## config.mk

```make
export PLATFORM = ihp-sg13g2
export DESIGN_NAME = dmem_arbiter
export DESIGN_NICKNAME = d
export VERILOG_FILES = /design/src/rtl/dmem_arbiter_pkg.sv /design/src/rtl/rr_arb2.sv /design/src/rtl/dmem_arbiter.sv
export SDC_FILE = /design/constraint.sdc
export NUM_CORES = 1
export LEC_CHECK = 0
export ABC_CLOCK_PERIOD_IN_PS = 3200
export BUFFER_PORTS_ARGS = -buffer_cell sg13g2_buf_2
export CAP_MARGIN = 25
export CORE_MARGIN = 18
export CORE_UTILIZATION = 48
export DETAILED_ROUTE_END_ITERATION = 10
export PLACE_DENSITY_LB_ADDON = 0.15
export SLEW_MARGIN = 30
export SYNTH_ARGS = -nofsm -noshare
export SYNTH_HDL_FRONTEND = slang
export SYNTH_HIERARCHICAL = 1
export SYNTH_SLANG_ARGS = --single-unit
```

## constraint.sdc

```tcl
create_clock -name clk -period 3.2 [get_ports clk]
set_input_delay 0.64 -clock clk [delete_from_list [all_inputs] [get_ports clk]]
set_output_delay 0.64 -clock clk [all_outputs]
set_load 0.01 [all_outputs]
```

## src/rtl/dmem_arbiter_pkg.sv

```systemverilog
`default_nettype none
// ---------------------------------------------------------------------------
// dmem_arbiter_pkg : shared constants and FSM encoding for dmem_arbiter.
// Optional read-modify-write support is enabled by DMEM_RMW_EN.
// Revision: 1.0
// ---------------------------------------------------------------------------
package dmem_arbiter_pkg;

    localparam logic [31:0] ZERO_WORD  = 32'h0000_0000;
    localparam logic        RD_ENABLE  = 1'b1;
    localparam logic        WR_ENABLE  = 1'b1;
    localparam logic        RST_ENABLE = 1'b1;

`ifdef DMEM_RMW_EN
    localparam logic [3:0]  BE_FULL    = 4'hF;
    localparam logic [3:0]  BE_NONE    = 4'h0;

    typedef enum logic [0:0] {
        IDLE   = 1'b0,
        RMW_WR = 1'b1
    } state_t;

    // Expand byte enables into a per-bit mask.
    function automatic logic [31:0] be_mask(input logic [3:0] be);
        logic [31:0] m;
        for (int i = 0; i < 4; i++) begin
            m[8*i +: 8] = {8{be[i]}};
        end
        return m;
    endfunction
`else
    typedef enum logic [0:0] {
        IDLE = 1'b0
    } state_t;
`endif

endpackage
`default_nettype wire

```

## src/rtl/rr_arb2.sv

```systemverilog
`default_nettype none
// ---------------------------------------------------------------------------
// rr_arb2 : two-way round-robin selector; the port not granted last wins ties.
// Revision: 1.0
// ---------------------------------------------------------------------------
module rr_arb2 (
    input  logic       clk,
    input  logic       rst,
    input  logic [1:0] req,
    input  logic       upd,
    input  logic       upd_id,
    output logic       any,
    output logic       sel
);
    import dmem_arbiter_pkg::*;

    logic last;

    // Pointer starts at port 1 so port 0 wins the first contention.
    always_ff @(posedge clk) begin
        if (rst == RST_ENABLE) begin
            last <= 1'b1;
        end else if (upd) begin
            last <= upd_id;
        end
    end

    assign any = |req;
    assign sel = req[1] & (~req[0] | ~last);

endmodule
`default_nettype wire

```

## src/rtl/dmem_arbiter.sv

```systemverilog
`default_nettype none
// ---------------------------------------------------------------------------
// dmem_arbiter : two-master data-memory arbiter with single-cycle access.
// Define DMEM_RMW_EN to merge partial writes through a read-modify-write pass.
// Revision: 1.0
// ---------------------------------------------------------------------------
module dmem_arbiter #(
    parameter int ADDR_W = 32,
    parameter int DATA_W = 32
) (
    input  logic              clk,
    input  logic              rst,
    input  logic              m0_req,
    input  logic              m0_we,
    input  logic [ADDR_W-1:0] m0_addr,
    input  logic [DATA_W-1:0] m0_wdata,
    input  logic [3:0]        m0_be,
    output logic              m0_gnt,
    output logic              m0_rvalid,
    output logic [DATA_W-1:0] m0_rdata,
    input  logic              m1_req,
    input  logic              m1_we,
    input  logic [ADDR_W-1:0] m1_addr,
    input  logic [DATA_W-1:0] m1_wdata,
    input  logic [3:0]        m1_be,
    output logic              m1_gnt,
    output logic              m1_rvalid,
    output logic [DATA_W-1:0] m1_rdata,
    output logic              ram_cre_o,
    output logic              ram_cwe_o,
    output logic [ADDR_W-1:0] ram_addr_o,
    output logic [DATA_W-1:0] ram_wdata_o,
    input  logic [DATA_W-1:0] ram_rdata_i
);
    import dmem_arbiter_pkg::*;

    logic              live;
    logic              active;
    logic              req_any;
    logic              arb_sel;
    logic              owner;
    logic              grant;
    logic              rd_grant;
    logic              own_we;
    logic [ADDR_W-1:0] own_addr;
    logic [DATA_W-1:0] own_wdata;
    logic              cre;
    logic              cwe;
    logic [ADDR_W-1:0] addr_mux;
    logic [DATA_W-1:0] wdata_mux;
    logic              rvalid0_q;
    logic              rvalid1_q;
    logic [DATA_W-1:0] rdata0_q;
    logic [DATA_W-1:0] rdata1_q;

    // Requests seen while reset is asserted are masked out entirely.
    assign live = (rst != RST_ENABLE);

    rr_arb2 u_rr_arb2 (
        .clk    (clk),
        .rst    (rst),
        .req    ({m1_req & live, m0_req & live}),
        .upd    (grant),
        .upd_id (owner),
        .any    (req_any),
        .sel    (arb_sel)
    );

`ifdef DMEM_RMW_EN
    state_t            state;
    logic              rmw_owner;
    logic [DATA_W-1:0] rmw_word;
    logic              rmw_start;
    logic [3:0]        own_be;
    logic [DATA_W-1:0] merged;

    assign owner  = (state == RMW_WR) ? rmw_owner : arb_sel;
    assign active = live & (req_any | (state == RMW_WR));
    assign own_be = owner ? m1_be : m0_be;
    assign merged = (own_wdata & be_mask(own_be)) | (rmw_word & ~be_mask(own_be));
`else
    logic unused_be;
    assign unused_be = ^{m0_be, m1_be};
    assign owner     = arb_sel;
    assign active    = live & req_any;
`endif

    assign own_we    = owner ? m1_we    : m0_we;
    assign own_addr  = owner ? m1_addr  : m0_addr;
    assign own_wdata = owner ? m1_wdata : m0_wdata;

    always_comb begin
        cre       = ~RD_ENABLE;
        cwe       = ~WR_ENABLE;
        addr_mux  = '0;
        wdata_mux = ZERO_WORD;
        grant     = 1'b0;
`ifdef DMEM_RMW_EN
        rmw_start = 1'b0;
`endif
        if (active) begin
            addr_mux = own_addr;
`ifdef DMEM_RMW_EN
            if (state == RMW_WR) begin
                cwe       = WR_ENABLE;
                wdata_mux = merged;
                grant     = 1'b1;
            end else if (!own_we) begin
                cre   = RD_ENABLE;
                grant = 1'b1;
            end else if (own_be == BE_FULL) begin
                cwe       = WR_ENABLE;
                wdata_mux = own_wdata;
                grant     = 1'b1;
            end else if (own_be == BE_NONE) begin
                grant = 1'b1;
            end else begin
                // Partial write: fetch the old word now, write the merge next cycle.
                cre       = RD_ENABLE;
                rmw_start = 1'b1;
            end
`else
            if (!own_we) begin
                cre   = RD_ENABLE;
                grant = 1'b1;
            end else begin
                cwe       = WR_ENABLE;
                wdata_mux = own_wdata;
                grant     = 1'b1;
            end
`endif
        end
    end

`ifdef DMEM_RMW_EN
    always_ff @(posedge clk) begin
        if (rst == RST_ENABLE) begin
            state     <= IDLE;
            rmw_owner <= 1'b0;
            rmw_word  <= ZERO_WORD;
        end else begin
            case (state)
                IDLE: begin
                    if (rmw_start) begin
                        state     <= RMW_WR;
                        rmw_owner <= owner;
                        rmw_word  <= ram_rdata_i;
                    end
                end
                RMW_WR:  state <= IDLE;
                default: state <= IDLE;
            endcase
        end
    end
`endif

    assign rd_grant = grant & ~own_we;

    always_ff @(posedge clk) begin
        if (rst == RST_ENABLE) begin
            rvalid0_q <= 1'b0;
            rvalid1_q <= 1'b0;
            rdata0_q  <= ZERO_WORD;
            rdata1_q  <= ZERO_WORD;
        end else begin
            rvalid0_q <= rd_grant & ~owner;
            rvalid1_q <= rd_grant & owner;
            if (rd_grant && !owner) begin
                rdata0_q <= ram_rdata_i;
            end
            if (rd_grant && owner) begin
                rdata1_q <= ram_rdata_i;
            end
        end
    end

    assign m0_gnt      = grant & ~owner;
    assign m1_gnt      = grant & owner;
    assign m0_rvalid   = live & rvalid0_q;
    assign m1_rvalid   = live & rvalid1_q;
    assign m0_rdata    = live ? rdata0_q : ZERO_WORD;
    assign m1_rdata    = live ? rdata1_q : ZERO_WORD;
    assign ram_cre_o   = cre;
    assign ram_cwe_o   = cwe;
    assign ram_addr_o  = addr_mux;
    assign ram_wdata_o = wdata_mux;

endmodule
`default_nettype wire
```

## ihp-sg13g2_excerpts/config.mk

```make
# From ihp-sg13g2/config.mk (excerpt)
# The design's config.mk overrides what is set with ?=.
export DONT_USE_CELLS += \
sg13g2_lgcp_1 \
sg13g2_sighold \
sg13g2_slgcp_1 \
sg13g2_dfrbp_2
export IO_PLACER_V ?= Metal2
export IO_PLACER_H ?= Metal3
export CORE_MARGIN ?= 17.5
export PLACE_DENSITY ?= 0.65
export MIN_ROUTING_LAYER    ?= Metal2
export MAX_ROUTING_LAYER    ?= Metal5
```

## ihp-sg13g2_excerpts/tech.lef

```lef
# From ihp-sg13g2/lef/sg13g2_tech.lef (excerpt)
LAYER Metal1
  TYPE ROUTING ;
  DIRECTION HORIZONTAL ;
  PITCH 0.42 ;
  WIDTH 0.16 ;
END Metal1
LAYER Metal2
  TYPE ROUTING ;
  DIRECTION VERTICAL ;
  PITCH 0.48 ;
  WIDTH 0.20 ;
END Metal2
LAYER Metal3
  TYPE ROUTING ;
  DIRECTION HORIZONTAL ;
  PITCH 0.42 ;
  WIDTH 0.20 ;
END Metal3
LAYER Metal4
  TYPE ROUTING ;
  DIRECTION VERTICAL ;
  PITCH 0.48 ;
  WIDTH 0.20 ;
END Metal4
LAYER Metal5
  TYPE ROUTING ;
  DIRECTION HORIZONTAL ;
  PITCH 0.42 ;
  WIDTH 0.20 ;
END Metal5
# From ihp-sg13g2/lef/sg13g2_stdcell.lef (excerpt)
SITE CoreSite
  CLASS CORE ;
  SIZE 0.48 BY 3.78 ;
END CoreSite
```

## ihp-sg13g2_excerpts/setRC.tcl

```tcl
# From ihp-sg13g2/setRC.tcl (excerpt)
# Resistance in kohm and capacitance in pF, per um of wire. Final timing uses extracted values instead.
set_layer_rc -layer Metal2 -resistance 2.53519E-03 -capacitance 1.69121E-04
set_layer_rc -layer Metal3 -resistance 1.54329E-03 -capacitance 1.82832E-04
set_layer_rc -layer Metal4 -resistance 6.31424E-04 -capacitance 1.66454E-04
set_layer_rc -layer Metal5 -resistance 6.84051E-04 -capacitance 8.57431E-05
set_wire_rc -signal -resistance 2.07259E-03 -capacitance 1.73072E-04
set_wire_rc -clock -resistance 2.48603E-03 -capacitance 1.44812E-04
```

## ihp-sg13g2_excerpts/cells.lib

```liberty
/* Parts of the Liberty data used for synthesis and timing (excerpt, values as in the source). It
   holds, for a selection of cell families, the type with the most instances after synthesis (run
   1). It also covers part of the worst setup path after synthesis (run 1). Delay tables are given
   for some arcs of that path, cut to the rows and columns near its slews and loads. Where several
   tables fit an arc's edges, the slowest sets its delay; tables that set no delay on this path are
   left out. Other cells, attributes and tables are omitted. */
/* ihp-sg13g2/lib/sg13g2_stdcell_typ_1p20V_25C.lib */
library (sg13g2_stdcell_typ_1p20V_25C) {
  delay_model : table_lookup;
  capacitive_load_unit (1,pf);
  leakage_power_unit : "1pW";
  time_unit : "1ns";
  voltage_unit : "1V";
  input_threshold_pct_fall : 50;
  input_threshold_pct_rise : 50;
  nom_temperature : 25;
  nom_voltage : 1.2;
  output_threshold_pct_fall : 50;
  output_threshold_pct_rise : 50;
  slew_lower_threshold_pct_fall : 20;
  slew_lower_threshold_pct_rise : 20;
  slew_upper_threshold_pct_fall : 80;
  slew_upper_threshold_pct_rise : 80;
  operating_conditions (sg13g2_stdcell_typ_1p20V_25C) {
    process : 1;
    temperature : 25;
    voltage : 1.2;
  }
  lu_table_template (TIMING_DELAY_7x7ds1) {
    variable_1 : input_net_transition;
    variable_2 : total_output_net_capacitance;
  }
  cell (sg13g2_a21oi_1) {
    area : 9.072;
    cell_leakage_power : 114.477;
    pin (Y) {
      direction : "output";
      function : "!((A1*A2)+B1)";
      timing () {
        related_pin : "B1";
        timing_sense : negative_unate;
        timing_type : combinational;
        when : "(A1 * !A2)";
        cell_rise (TIMING_DELAY_7x7ds1) {
          index_1 ("0.0186, 0.0966, 0.174");
          index_2 ("0.001, 0.0234");
          values ( \
            "0.0442518, 0.177882", \
            "0.0714742, 0.213119", \
            "0.0880628, 0.246723" \
          );
        }
        cell_fall (TIMING_DELAY_7x7ds1) {
          index_1 ("0.0186, 0.0966");
          index_2 ("0.001, 0.0234");
          values ( \
            "0.0222611, 0.0743531", \
            "0.0440485, 0.120523" \
          );
        }
      }
    }
    pin (A1) {
      direction : "input";
      capacitance : 0.00301392;
    }
    pin (A2) {
      direction : "input";
      capacitance : 0.00304949;
    }
    pin (B1) {
      direction : "input";
      capacitance : 0.00287829;
    }
  }
  cell (sg13g2_and2_1) {
    area : 9.072;
    pin (X) {
      direction : "output";
      function : "(A*B)";
      timing () {
        related_pin : "A";
        timing_sense : positive_unate;
        timing_type : combinational;
        cell_rise (TIMING_DELAY_7x7ds1) {
          index_1 ("0.0186, 0.0966");
          index_2 ("0.001, 0.0234, 0.039");
          values ( \
            "0.0662975, 0.135082, 0.178785", \
            "0.0984872, 0.168245, 0.211872" \
          );
        }
      }
    }
    pin (A) {
      direction : "input";
      capacitance : 0.00254256;
    }
    pin (B) {
      direction : "input";
      capacitance : 0.00253612;
    }
  }
  cell (sg13g2_buf_1) {
    area : 7.2576;
    pin (X) {
      direction : "output";
      function : "A";
      timing () {
        related_pin : "A";
        timing_sense : positive_unate;
        timing_type : combinational;
        cell_fall (TIMING_DELAY_7x7ds1) {
          index_1 ("0.0186, 0.0966");
          index_2 ("0.001, 0.0234, 0.039");
          values ( \
            "0.0526983, 0.107891, 0.142774", \
            "0.0854813, 0.142136, 0.177085" \
          );
        }
      }
    }
    pin (A) {
      direction : "input";
      capacitance : 0.00226339;
    }
  }
  cell (sg13g2_buf_2) {
    area : 9.072;
    pin (X) {
      direction : "output";
      function : "A";
      timing () {
        related_pin : "A";
        timing_sense : positive_unate;
        timing_type : combinational;
        cell_rise (TIMING_DELAY_7x7ds1) {
          index_1 ("0.0186, 0.0966");
          index_2 ("0.001, 0.0468");
          values ( \
            "0.0560683, 0.126202", \
            "0.0935084, 0.164723" \
          );
        }
      }
    }
    pin (A) {
      direction : "input";
      capacitance : 0.00261926;
    }
  }
  cell (sg13g2_dfrbpq_1) {
    area : 48.9888;
    cell_leakage_power : 510.516;
    pin (Q) {
      direction : "output";
      function : "IQ";
    }
    pin (CLK) {
      direction : "input";
      capacitance : 0.00276968;
    }
    pin (D) {
      direction : "input";
      capacitance : 0.00141962;
    }
    pin (RESET_B) {
      direction : "input";
      capacitance : 0.00508666;
    }
    ff (IQ,IQN) {
      clear : "RESET_B'";
      clocked_on : "CLK";
      next_state : "D";
    }
  }
  cell (sg13g2_inv_1) {
    area : 5.4432;
    pin (Y) {
      direction : "output";
      function : "!(A)";
      timing () {
        related_pin : "A";
        timing_sense : negative_unate;
        timing_type : combinational;
        cell_fall (TIMING_DELAY_7x7ds1) {
          index_1 ("0.0186, 0.0966");
          index_2 ("0.001, 0.0234");
          values ( \
            "0.0198838, 0.0721482", \
            "0.0396842, 0.11785" \
          );
        }
      }
    }
    pin (A) {
      direction : "input";
      capacitance : 0.00286745;
    }
  }
  cell (sg13g2_mux2_1) {
    area : 18.144;
    cell_leakage_power : 246.339;
    pin (X) {
      direction : "output";
      function : "(!S*A0)+(S*A1)";
    }
    pin (A0) {
      direction : "input";
      capacitance : 0.00278055;
    }
    pin (A1) {
      direction : "input";
      capacitance : 0.00288461;
    }
    pin (S) {
      direction : "input";
      capacitance : 0.00505031;
    }
  }
  cell (sg13g2_nand2_1) {
    area : 7.2576;
    cell_leakage_power : 81.2456;
    pin (Y) {
      direction : "output";
      function : "!(A*B)";
    }
    pin (A) {
      direction : "input";
      capacitance : 0.00288593;
    }
    pin (B) {
      direction : "input";
      capacitance : 0.00297812;
    }
  }
  cell (sg13g2_nor2_1) {
    area : 7.2576;
    pin (Y) {
      direction : "output";
      function : "!(A+B)";
      timing () {
        related_pin : "B";
        timing_sense : negative_unate;
        timing_type : combinational;
        cell_rise (TIMING_DELAY_7x7ds1) {
          index_1 ("0.0186, 0.0966");
          index_2 ("0.001, 0.0234");
          values ( \
            "0.0354437, 0.167884", \
            "0.0583183, 0.203188" \
          );
        }
      }
    }
    pin (A) {
      direction : "input";
      capacitance : 0.00304068;
    }
    pin (B) {
      direction : "input";
      capacitance : 0.00291906;
    }
  }
  cell (sg13g2_nor2b_1) {
    area : 9.072;
    cell_leakage_power : 130.258;
    pin (Y) {
      direction : "output";
      function : "!(A+!B_N)";
    }
    pin (A) {
      direction : "input";
      capacitance : 0.00292348;
    }
    pin (B_N) {
      direction : "input";
      capacitance : 0.00226593;
    }
  }
}
```

# Cells and area after synthesis (run 1), for the excerpt's cell types
[synth_cells_by_type]
columns = ["cell", "count", "total_area_um2"]
rows = [
  ["nor2b_1", 100, 907.2],
  ["dfrbpq_1", 67, 3282.2],
  ["mux2_1", 66, 1197.5],
  ["a21oi_1", 65, 589.7],
  ["nand2_1", 65, 471.7],
  ["nor2_1", 33, 239.5],
  ["and2_1", 32, 290.3],
  ["buf_1", 17, 123.4],
  ["buf_2", 15, 136.1],
  ["inv_1", 6, 32.7],
  ["types not in the excerpt (9)", 18, 275.8],
  ["total", 484, 7546.1],
]

# Cell delays on the worst setup path before layout (run 1)
# Ideal clock, no wire load.
[synth_launch]
kind = "in2out"
input_arrival_ns = 0.6400
[synth_arcs]
columns = ["cell", "pins", "edge_in_out", "input_slew_ns", "output_load_pF", "cell_delay_ns"]
rows = [
  ["buf_2", "A -> X", "fall -> fall", 0.0000, 0.0223, 0.0809],
  ["buf_1", "A -> X", "fall -> fall", 0.0462, 0.0285, 0.1314],
  ["nor2b_1", "A -> Y", "fall -> rise", 0.0952, 0.0053, 0.0854],
  ["inv_1", "A -> Y", "rise -> fall", 0.0755, 0.0028, 0.0401],
  ["a21oi_1", "B1 -> Y", "fall -> rise", 0.0263, 0.0056, 0.0745],
  ["buf_2", "A -> X", "rise -> rise", 0.0749, 0.0179, 0.1092],
  ["buf_2", "A -> X", "rise -> rise", 0.0496, 0.0252, 0.1082],
  ["buf_2", "A -> X", "rise -> rise", 0.0628, 0.0254, 0.1150],
  ["and2_1", "A -> X", "rise -> rise", 0.0636, 0.0030, 0.0909],
  ["a21oi_1", "B1 -> Y", "rise -> fall", 0.0277, 0.0028, 0.0293],
  ["nor2_1", "B -> Y", "fall -> rise", 0.0468, 0.0100, 0.0987],
]
[synth_path_end]
t_arrival_ns = 1.6037
t_required_ns = 2.5600
path_slack_ns = 0.9563

==> results of run 1 <==
## how the worst max path moves through the flow
stage,startpoint,endpoint,slack (ns),cells past startpoint
after floorplan,rst,ram_wdata_o[15],0.96,11
after global placement,rst,ram_addr_o[5],0.67,9
after detailed placement,rst,ram_addr_o[4],0.63,9
after CTS,rst,ram_addr_o[4],0.63,9
after global routing,rst,ram_addr_o[16],0.46,11
final,rst,ram_addr_o[14],0.62,9
## critical path, cell delays in order
cell and delay, ns:
buf_2 0.09, buf_1 0.16, nand2b_1 0.14, buf_1 0.16
buf_1 0.18, buf_1 0.19, buf_1 0.19, a21oi_1 0.07
buf_2 0.10
## power by group through the flow
stage	logic [uW]	registers [uW]	clock network, uW
6_report	255	1160	635
5_1_grt	278	1160	692
4_1_cts	253	1160	650
3_5_place_dp	251	1170	0
3_3_place_gp	244	1170	0
2_1_floorplan	133	1170	0
## cells in the mapped netlist
cell type and n:
nor2b_1 100, dfrbpq_1 67, mux2_1 66, a21oi_1 65, nand2_1 65, nor2_1 33
and2_1 32, buf_1 17, buf_2 15, buf_8 6, inv_1 6, buf_4 3
or2_1 2, tiehi 2, nand2_2 1, nand2b_1 1, nor3_2 1, o21ai_1 1
or3_1 1
## cell type report
type | instances | area, um^2
multi-input combinational | 368 | 3770
timing repair buffer | 357 | 3140
clock inverter | 13 | 70.8
sequential | 67 | 3280
fill | 750 | 3920
inverter | 6 | 32.7
clock buffer | 17 | 392
tie | 67 | 486
## metal layers
metal | track usage, % | up-vias | wire length, um
Metal2 | 29.6 | 1974 | 12100
Metal5 | 0 | - | 0
Metal1 | - | 2360 | -
Metal3 | 18.6 | 123 | 10400
Metal4 | 0.367 | 0 | 811
## through the flow
stage / util, % / instance area, um^2 / std cells
detailed placement: 70.9 / 10700 / 865
CTS: 74.0 / 11200 / 895
floorplan: - / 8020 / 549
finish: 74.0 / 11200 / 895
global placement: 70.9 / 10700 / 865
global route: 74.0 / 11200 / 895
## layout by cell type (no fill, tap or decap)
cell      count
buf_2       301
nor2b_1     100
dfrbpq_1     67
tiehi        67
mux2_1       66
nand2_1      65
a21oi_1      65
buf_1        56
nor2_1       33
and2_1       32
inv_1        19
buf_8        16
or2_1         2
nand2b_1      1
nand2_2       1
or3_1         1
o21ai_1       1
nor3_2        1
buf_4         1
## cells by family after synthesis
group,count (synthesis)
simple gates,236
flops,67
compound gates,66
mux,66
buf+inv,47
other cells,2
## sequential cells by signal, indices dropped and copies added, names as in the netlist
name            count
rdata0_q           32
rvalid0_q           1
u_rr_arb2/last      1
rvalid1_q           1
rdata1_q           32
==> metrics.txt, run 1 <==
status=complete, but fails checks; failing checks=max-fanout violations; WHS Endpoint=rdata1_q[0]$_SDFFE_PP0P_; pre-CTS WS=0.634 ns; Hold Path Origin=rdata1_q[0]$_SDFFE_PP0P_; initial antenna violation count=0; Via Count=4457; antenna viol nets, final=0; Reg-to-Reg Start=u_rr_arb2/last$_SDFFE_PP1P_; Final Slew Violations=0; unrepaired setup endpoints after global routing=false; Die X=161 um; switching part of the total=18.2%; CTS tree=done; final wirelength=23.3 mm; RR Endpoint=rdata1_q[26]$_SDFFE_PP0P_; Yosys cell types=19; Max VDD drop=2.19 mV; gr ovfl total=0; global-route wire length before repair=34.0 mm; hold path depth=2; Sw Pwr=373 uW; Residual DRC=0; Worst Path Arrival=1.94 ns; CTS Buffer Depth=2; Worst-Skew Late Latency=0.33 ns; R2R cell count=7; port bufs=299; DRT iter0 DRCs=241; final hold vios=0; setup_tns=0 ns; H-tree levels=4; die area=0.0260 mm^2; CTS Buf Count=17; Routed WL per cell=26.0 um; post-synthesis compound-gate area fraction=7.93%; xor and xnor fraction of the mapped netlist area=0%; vias in the first global route=4542; pin count of the biggest net entering global routing=17; share of the synthesized area in the top cell type=43.5%; CP Max Fanout=8; Max Clock Skew=0.00999 ns; cells after synthesis=484; CTS-repair resized insts=0; HPWL after detailed placement=20.0 mm; Root Buffer=buf_4; r2r setup slk=1.47 ns; post-route setup slack=0.624 ns; Max Fclk=0.388 GHz; clock net sink count=67; Clk pin slew, worst setup/hold paths=0.03 ns; P_leak=0.317 uW; GPL Wtd Cong=0.737; Avg Vias per Cell=4.98; max-fanout violation count=1; core area=0.0151 mm^2; synthesis-to-finish area growth=48.1%; # Post-CTS Setup Buffers=0; Synth area leaders=dfrbpq_1 43%, mux2_1 16%, nor2b_1 12%; multiplexer share of the synthesized area=15.9%; drt first pass iters=4; clock share of power=31.0%; diode count=0; cell taking the most area after synthesis=dfrbpq_1; worst slew pin tran=0.357 ns; Initial Utilization=50.0%; critical path startpoint category=input pin; tap cells=0; crit path capture type=output port; final number of setup-violating endpoints=0; Power Dens Cells=183 mW/mm^2; Internal=1670 uW; synthesized area=0.00755 mm^2; largest family of logic cells by synthesized area=simple AND/OR/NAND/NOR gates; fin crit share=80.5%; total power=2050 uW; hold buffers post-CTS=0; share of layout cells above drive strength 1=35.8%; max cap viols=0; # IOs=308; Nets=1058; Placement Rows=32; Worst EP required=2.56 ns; Syn Area/Cell=15.6 um^2; post-synthesis sequential area ratio=43.5%; hold_ws=0.383 ns; CP Class=input pin to output port; Warnings, synthesis=4; register bit total from synthesis=67; Seq pwr share=56.5%; Total Routing Usage GR=11.8%; slew margin rel.=85.8%; Die Ht=161 um; minimum clock period=2.58 ns; worst hold path class=register to register; portion of total power attributed to combinational logic=12.5%; post-synthesis simple-gate area fraction=26.2%
No activity file was read; power rests on OpenSTA's default activity.
==> run 2, diff against run 1 <==
--- a/config.mk
+++ b/config.mk
@@ -5,11 +5,11 @@
 export SDC_FILE = /design/constraint.sdc
 export NUM_CORES = 1
 export LEC_CHECK = 0
-export ABC_CLOCK_PERIOD_IN_PS = 3200
+export ABC_CLOCK_PERIOD_IN_PS = 2600
 export BUFFER_PORTS_ARGS = -buffer_cell sg13g2_buf_2
 export CAP_MARGIN = 25
 export CORE_MARGIN = 18
-export CORE_UTILIZATION = 48
+export CORE_UTILIZATION = 45
 export DETAILED_ROUTE_END_ITERATION = 10
 export PLACE_DENSITY_LB_ADDON = 0.15
 export SLEW_MARGIN = 30
==> constraint.sdc (replaced) <==
create_clock -name clk -period 2.6 [get_ports clk]
set_input_delay 0.52 -clock clk [delete_from_list [all_inputs] [get_ports clk]]
set_output_delay 0.52 -clock clk [all_outputs]
set_load 0.01 [all_outputs]
==> metrics.txt, run 2 (synthesis gave the netlist of run 1 again) <==
gr ovfl total=0; hold buffers post-CTS=0; Die Ht=165 um; CP Class=input pin to output port; antenna viol nets, final=0; Via Count=4443; # IOs=308; Max Fclk=0.432 GHz; setup_tns=0 ns; Sw Pwr=459 uW; CTS-repair resized insts=0; Final Slew Violations=0; biggest registers after layout=rdata0_q x32, rdata1_q x32; CTS Buffer Depth=2; Nets=1056; post-route setup slack=0.286 ns; Worst EP required=2.08 ns; Avg Vias per Cell=4.98; Power Dens Cells=226 mW/mm^2; synthesis-to-finish area growth=47.9%; HPWL after detailed placement=20.1 mm; minimum clock period=2.31 ns; switching part of the total=18.2%; crit path capture type=output port; clock net sink count=67; critical path startpoint category=input pin; max-fanout violation count=1; DRT iter0 DRCs=211; Residual DRC=0; Worst-Skew Late Latency=0.32 ns; CP Max Fanout=8; Die X=165 um; die area=0.0274 mm^2; pin count of the biggest net entering global routing=17; vias in the first global route=4747; Worst path max stage delay=0.20 ns; r2r setup slk=1.00 ns; CP Cell Sequence=buf_2 > nor2b_1 > inv_1 > a21oi_1 > buf_1 > buf_1 > buf_1 > and2_1 > a21oi_1 > nor2_1 > buf_2; slew margin rel.=90.3%; initial antenna violation count=0; worst slew pin tran=0.243 ns; cell mode on critical path=buf_1; status=complete, but fails checks; unrepaired setup endpoints after global routing=false; commonest cells after routing, fill and taps aside=303 x buf_2, 100 x nor2b_1, 67 x dfrbpq_1, 67 x tiehi, 66 x mux2_1; failing checks=max-fanout violations; Initial Utilization=45.5%; portion of total power attributed to combinational logic=12.5%; diode count=0; hold path depth=2; Reg-to-Reg Start=u_rr_arb2/last$_SDFFE_PP1P_; Routed WL per cell=26.1 um; CTS tree=done; core area=0.0166 mm^2; share of layout cells above drive strength 1=36.1%; final number of setup-violating endpoints=0; P_leak=0.411 uW; Max Clock Skew=0.00465 ns; drt first pass iters=4; FILL cells=870; fin crit share=89.0%; worst hold path class=register to register; final wirelength=23.3 mm; R2R cell count=6; clock share of power=31.0%; Seq pwr share=56.5%; Max VDD drop=5.12 mV; Finished Core Util=67.3%; tap cells=0; Root Buffer=buf_4; global-route wire length before repair=33.9 mm; pre-CTS WS=0.301 ns; GPL Wtd Cong=0.696; final hold vios=0; CTS Buf Count=17; max cap viols=0; Clk pin slew, worst setup/hold paths=0.03 ns; most common cell after layout, fill and taps aside=buf_2; # Post-CTS Setup Buffers=0; Slowest-stage cell, CP=buf_1; Placement Rows=34; Internal=2060 uW; port bufs=299; Hold Path Origin=rdata0_q[15]$_SDFFE_PP0P_; RR Endpoint=rdata0_q[11]$_SDFFE_PP0P_; H-tree levels=4; Worst Path Arrival=1.79 ns; WHS Endpoint=rdata0_q[15]$_SDFFE_PP0P_; Total Routing Usage GR=11.2%
-- run 2: cell types whose count changed in the layout (fill, tap and decap cells not counted) --
cell	before	now
buf_1	56	52
buf_2	301	303
-- run 2: worst max-delay path by stage --
stage,end,cells past startpoint,startpoint,slack (ns)
after floorplan,ram_wdata_o[15],11,rst,0.60
after global placement,ram_wdata_o[3],11,m1_req,0.37
after detailed placement,ram_wdata_o[4],11,m1_req,0.30
after CTS,ram_wdata_o[4],11,m1_req,0.29
after global routing,ram_wdata_o[3],11,m1_req,0.15
final,ram_wdata_o[4],11,m1_req,0.29
-- run 2: critical path: cells and delay by family --
kind            cells  cell delay [ns]
compound gates      2             0.22
simple gates        3             0.30
buf+inv             6             0.75
-- run 2: routing by layer --
layer	wire length, um	share of wire (%)	GRT usage, %	vias to the layer above
Metal5	0	0	0	-
Metal4	850	3.7	0.337	0
Metal3	10200	44	17.9	97
Metal1	-	-	-	2352
Metal2	12200	53	27.6	1994
-- run 2: layout make-up --
class	count	area (um^2)	share of cell area, %
timing repair buffer	355	3130	28.0
tie	67	486	4.36
sequential	67	3280	29.4
inverter	6	32.7	0.293
multi-input combinational	368	3770	33.8
clock buffer	17	392	3.51
clock inverter	13	70.8	0.634
-- run 2: power by group through the flow --
stage                     logic [uW]  registers, uW  clock network, uW
after detailed placement         310           1440                  0
after floorplan                  163           1440                  0
after CTS                        312           1420                805
after global placement           300           1440                  0
final                            314           1420                781
after global routing             344           1420                850
-- run 2: per-stage QoR --
stage,power (uW),hold slack (ns),cell area [um^2],cells
floorplan,1600,0.368,8020,549
global placement,1740,0.372,10700,863
detailed placement,1750,0.372,10700,863
CTS,2540,0.385,11200,893
global route,2620,0.394,11200,893
finish,2520,0.382,11200,893
==> run 3, diff against run 2 <==
--- a/config.mk
+++ b/config.mk
@@ -6,14 +6,13 @@
 export NUM_CORES = 1
 export LEC_CHECK = 0
 export ABC_CLOCK_PERIOD_IN_PS = 2600
-export BUFFER_PORTS_ARGS = -buffer_cell sg13g2_buf_2
 export CAP_MARGIN = 25
 export CORE_MARGIN = 18
-export CORE_UTILIZATION = 45
+export CORE_UTILIZATION = 50
 export DETAILED_ROUTE_END_ITERATION = 10
+export DONT_BUFFER_PORTS = 1
 export PLACE_DENSITY_LB_ADDON = 0.15
 export SLEW_MARGIN = 30
 export SYNTH_ARGS = -nofsm -noshare
 export SYNTH_HDL_FRONTEND = slang
-export SYNTH_HIERARCHICAL = 1
 export SYNTH_SLANG_ARGS = --single-unit
==> constraint.sdc (replaced) <==
create_clock -name clk -period 2.6 [get_ports clk]
set_input_delay 0.52 -clock clk [delete_from_list [all_inputs] [get_ports clk]]
set_output_delay 0.52 -clock clk [all_outputs]
set_load 0.05 [all_outputs]
==> metrics.txt, run 3 <==
CP Cell Sequence=nor2b_2 > nand3_1 > buf_1 > buf_2 > a22oi_1 > buf_1; Power Dens Cells=297 mW/mm^2; final hold vios=0; most common library cells after synthesis=67 x dfrbpq_1, 66 x nand3_1, 66 x nor2b_1, 64 x a22oi_1, 64 x mux2_1; gr ovfl total=0; hold_ws=0.304 ns; post-synthesis compound-gate area fraction=13.3%; Metal3 wire length=9.44 mm; pre-CTS WS=0.465 ns; CTS Buffer Depth=2; Nets=800; synthesized area=0.00763 mm^2; cell mode on critical path=buf_1; HPWL after detailed placement=16.4 mm; crit path capture type=output port; initial antenna violation count=0; share of layout cells above drive strength 1=4.24%; cell taking the most area after synthesis=dfrbpq_1; Synth area leaders=dfrbpq_1 43%, mux2_1 15%, a22oi_1 9.1%; commonest cells after routing, fill and taps aside=121 x buf_1, 67 x dfrbpq_1, 67 x tiehi; multiplexer share of the synthesized area=15.2%; register bit total from synthesis=67; post-synthesis simple-gate area fraction=17.4%; Slowest-stage cell, CP=nand3_1; most common cell after layout, fill and taps aside=buf_1; failing checks=max-fanout violations; Warnings, synthesis=1; placed inst area=0.00842 mm^2; largest family of logic cells by synthesized area=simple AND/OR/NAND/NOR gates; pin count of the biggest net entering global routing=70; synthesis-to-finish area growth=16.5%; fin crit share=81.8%; Die X=160 um; Max Clock Skew=0.00765 ns; max cap viols=0; minimum clock period=2.13 ns; Yosys cell types=25; Root Buffer=buf_4; CTS tree=done; drt first pass iters=4; Max VDD drop=3.81 mV; CTS-repair resized insts=0; fin area=0.00889 mm^2; die area=0.0254 mm^2; share of the synthesized area in the top cell type=43.0%; Metal4 wire len=710 um; CP delay by family, top=buffers and inverters; worst hold path class=input pin to register; core area=0.0149 mm^2; post-synthesis sequential area ratio=43.0%; status=complete, but fails checks; final number of setup-violating endpoints=0; Via Count=3839; Worst Path Arrival=1.61 ns; setup_tns=0 ns; biggest registers after layout=rdata0_q x32, rdata1_q x32; total power=2640 uW; most frequent cell after synthesis=dfrbpq_1; Final Slew Violations=0; GPL Wtd Cong=0.673; Routed WL per cell=31.1 um; Die Ht=160 um; H-tree levels=4; Avg Vias per Cell=6.03; unrepaired setup endpoints after global routing=false; port bufs=0; cells after synthesis=467; Metal2 Wirelength=9.64 mm; tap cells=0; Initial Utilization=51.3%; P_leak=0.424 uW; CTS Buf Count=17; global-route wire length before repair=29.2 mm; worst slew pin tran=0.538 ns; Post-synth top flop=dfrbpq_1; clock net sink count=67; xor and xnor fraction of the mapped netlist area=0%; CP Max Fanout=8; Total Routing Usage GR=10.3%; critical path startpoint category=input pin; Clk pin slew, worst setup/hold paths=0.03 ns; Placement Rows=32; slew margin rel.=78.5%; final wirelength=19.8 mm; diode count=0; hold buffers post-CTS=0; Worst-Skew Late Latency=0.34 ns; DRT iter0 DRCs=240; antenna viol nets, final=0; vias in the first global route=3862; max-fanout violation count=1; Max Fclk=0.470 GHz; post-route setup slack=0.473 ns; Worst path max stage delay=0.32 ns; worst path bufs/invs=3; Worst EP required=2.08 ns; Syn Area/Cell=16.3 um^2; Residual DRC=0; # Post-CTS Setup Buffers=0; CP Class=input pin to output port; # IOs=308
[run 3: cell count changes after synthesis, sizes merged, moves of 32 or more]
cell / change
a22oi: +64
nand2: -62
a21oi: -64
o21ai: +33
nor2: -32
nor2b: -33
nand3: +66
[run 3: stage by stage]
step	util, %	cells
floorplan	-	533
global placement	56.7	607
detailed placement	56.7	607
CTS	59.8	637
global route	59.8	637
finish	59.8	637
[run 3: layer usage]
layer   part of all wire [%]  vias to the layer above  GRT usage (%)
Metal5                 0.035                        -              0
Metal4                   3.6                        2          0.337
Metal3                    48                      148           17.0
Metal2                    49                     1744           24.9
Metal1                     -                     1945              -
[run 3: path summary, 6_finish.rpt]
check / to / startpoint / slack, ns / cells after the start
setup / recovery: ram_wdata_o[12] / m1_req / 0.47 / 6
hold / removal: u_rr_arb2.last$_SDFFE_PP1P_ / rst / 0.30 / 2
setup reg to reg: rdata1_q[20]$_SDFFE_PP0P_ / u_rr_arb2.last$_SDFFE_PP1P_ / 1.12 / 7
hold reg to reg: u_rr_arb2.last$_SDFFE_PP1P_ / u_rr_arb2.last$_SDFFE_PP1P_ / 0.36 / 2
[run 3: area by class of cell]
class                           instances  area, um^2
Tie cell                               67         486
Multi-Input combinational cell        308        3500
Clock buffer                           17         392
Timing Repair Buffer                  128         947
Inverter                               37         207
Fill cell                             774        5980
Clock inverter                         13        70.8
Sequential cell                        67        3280
[run 3: cells by family (layout without fill, tap and decap cells)]
group | Yosys count | in the layout
mux | 64 | 64
flops | 67 | 67
other cells | 1 | 67
buf+inv | 91 | 195
simple gates | 145 | 145
compound gates | 99 | 99
[run 3: worst reg2reg max path, stage by stage, from the launching register on]
cell and delay, ns:
dfrbpq_1 0.21, nand2_1 0.08, buf_1 0.15, buf_1 0.15, nand3b_1 0.08, buf_1 0.21, buf_1 0.27, mux2_1 0.22
[run 3: power breakdown]
| group | switching, uW | internal [uW] | total, uW |
|---|---|---|---|
| Combinational | 281 | 112 | 393 |
| Sequential | 6.17 | 1460 | 1460 |
| Clock | 303 | 478 | 781 |
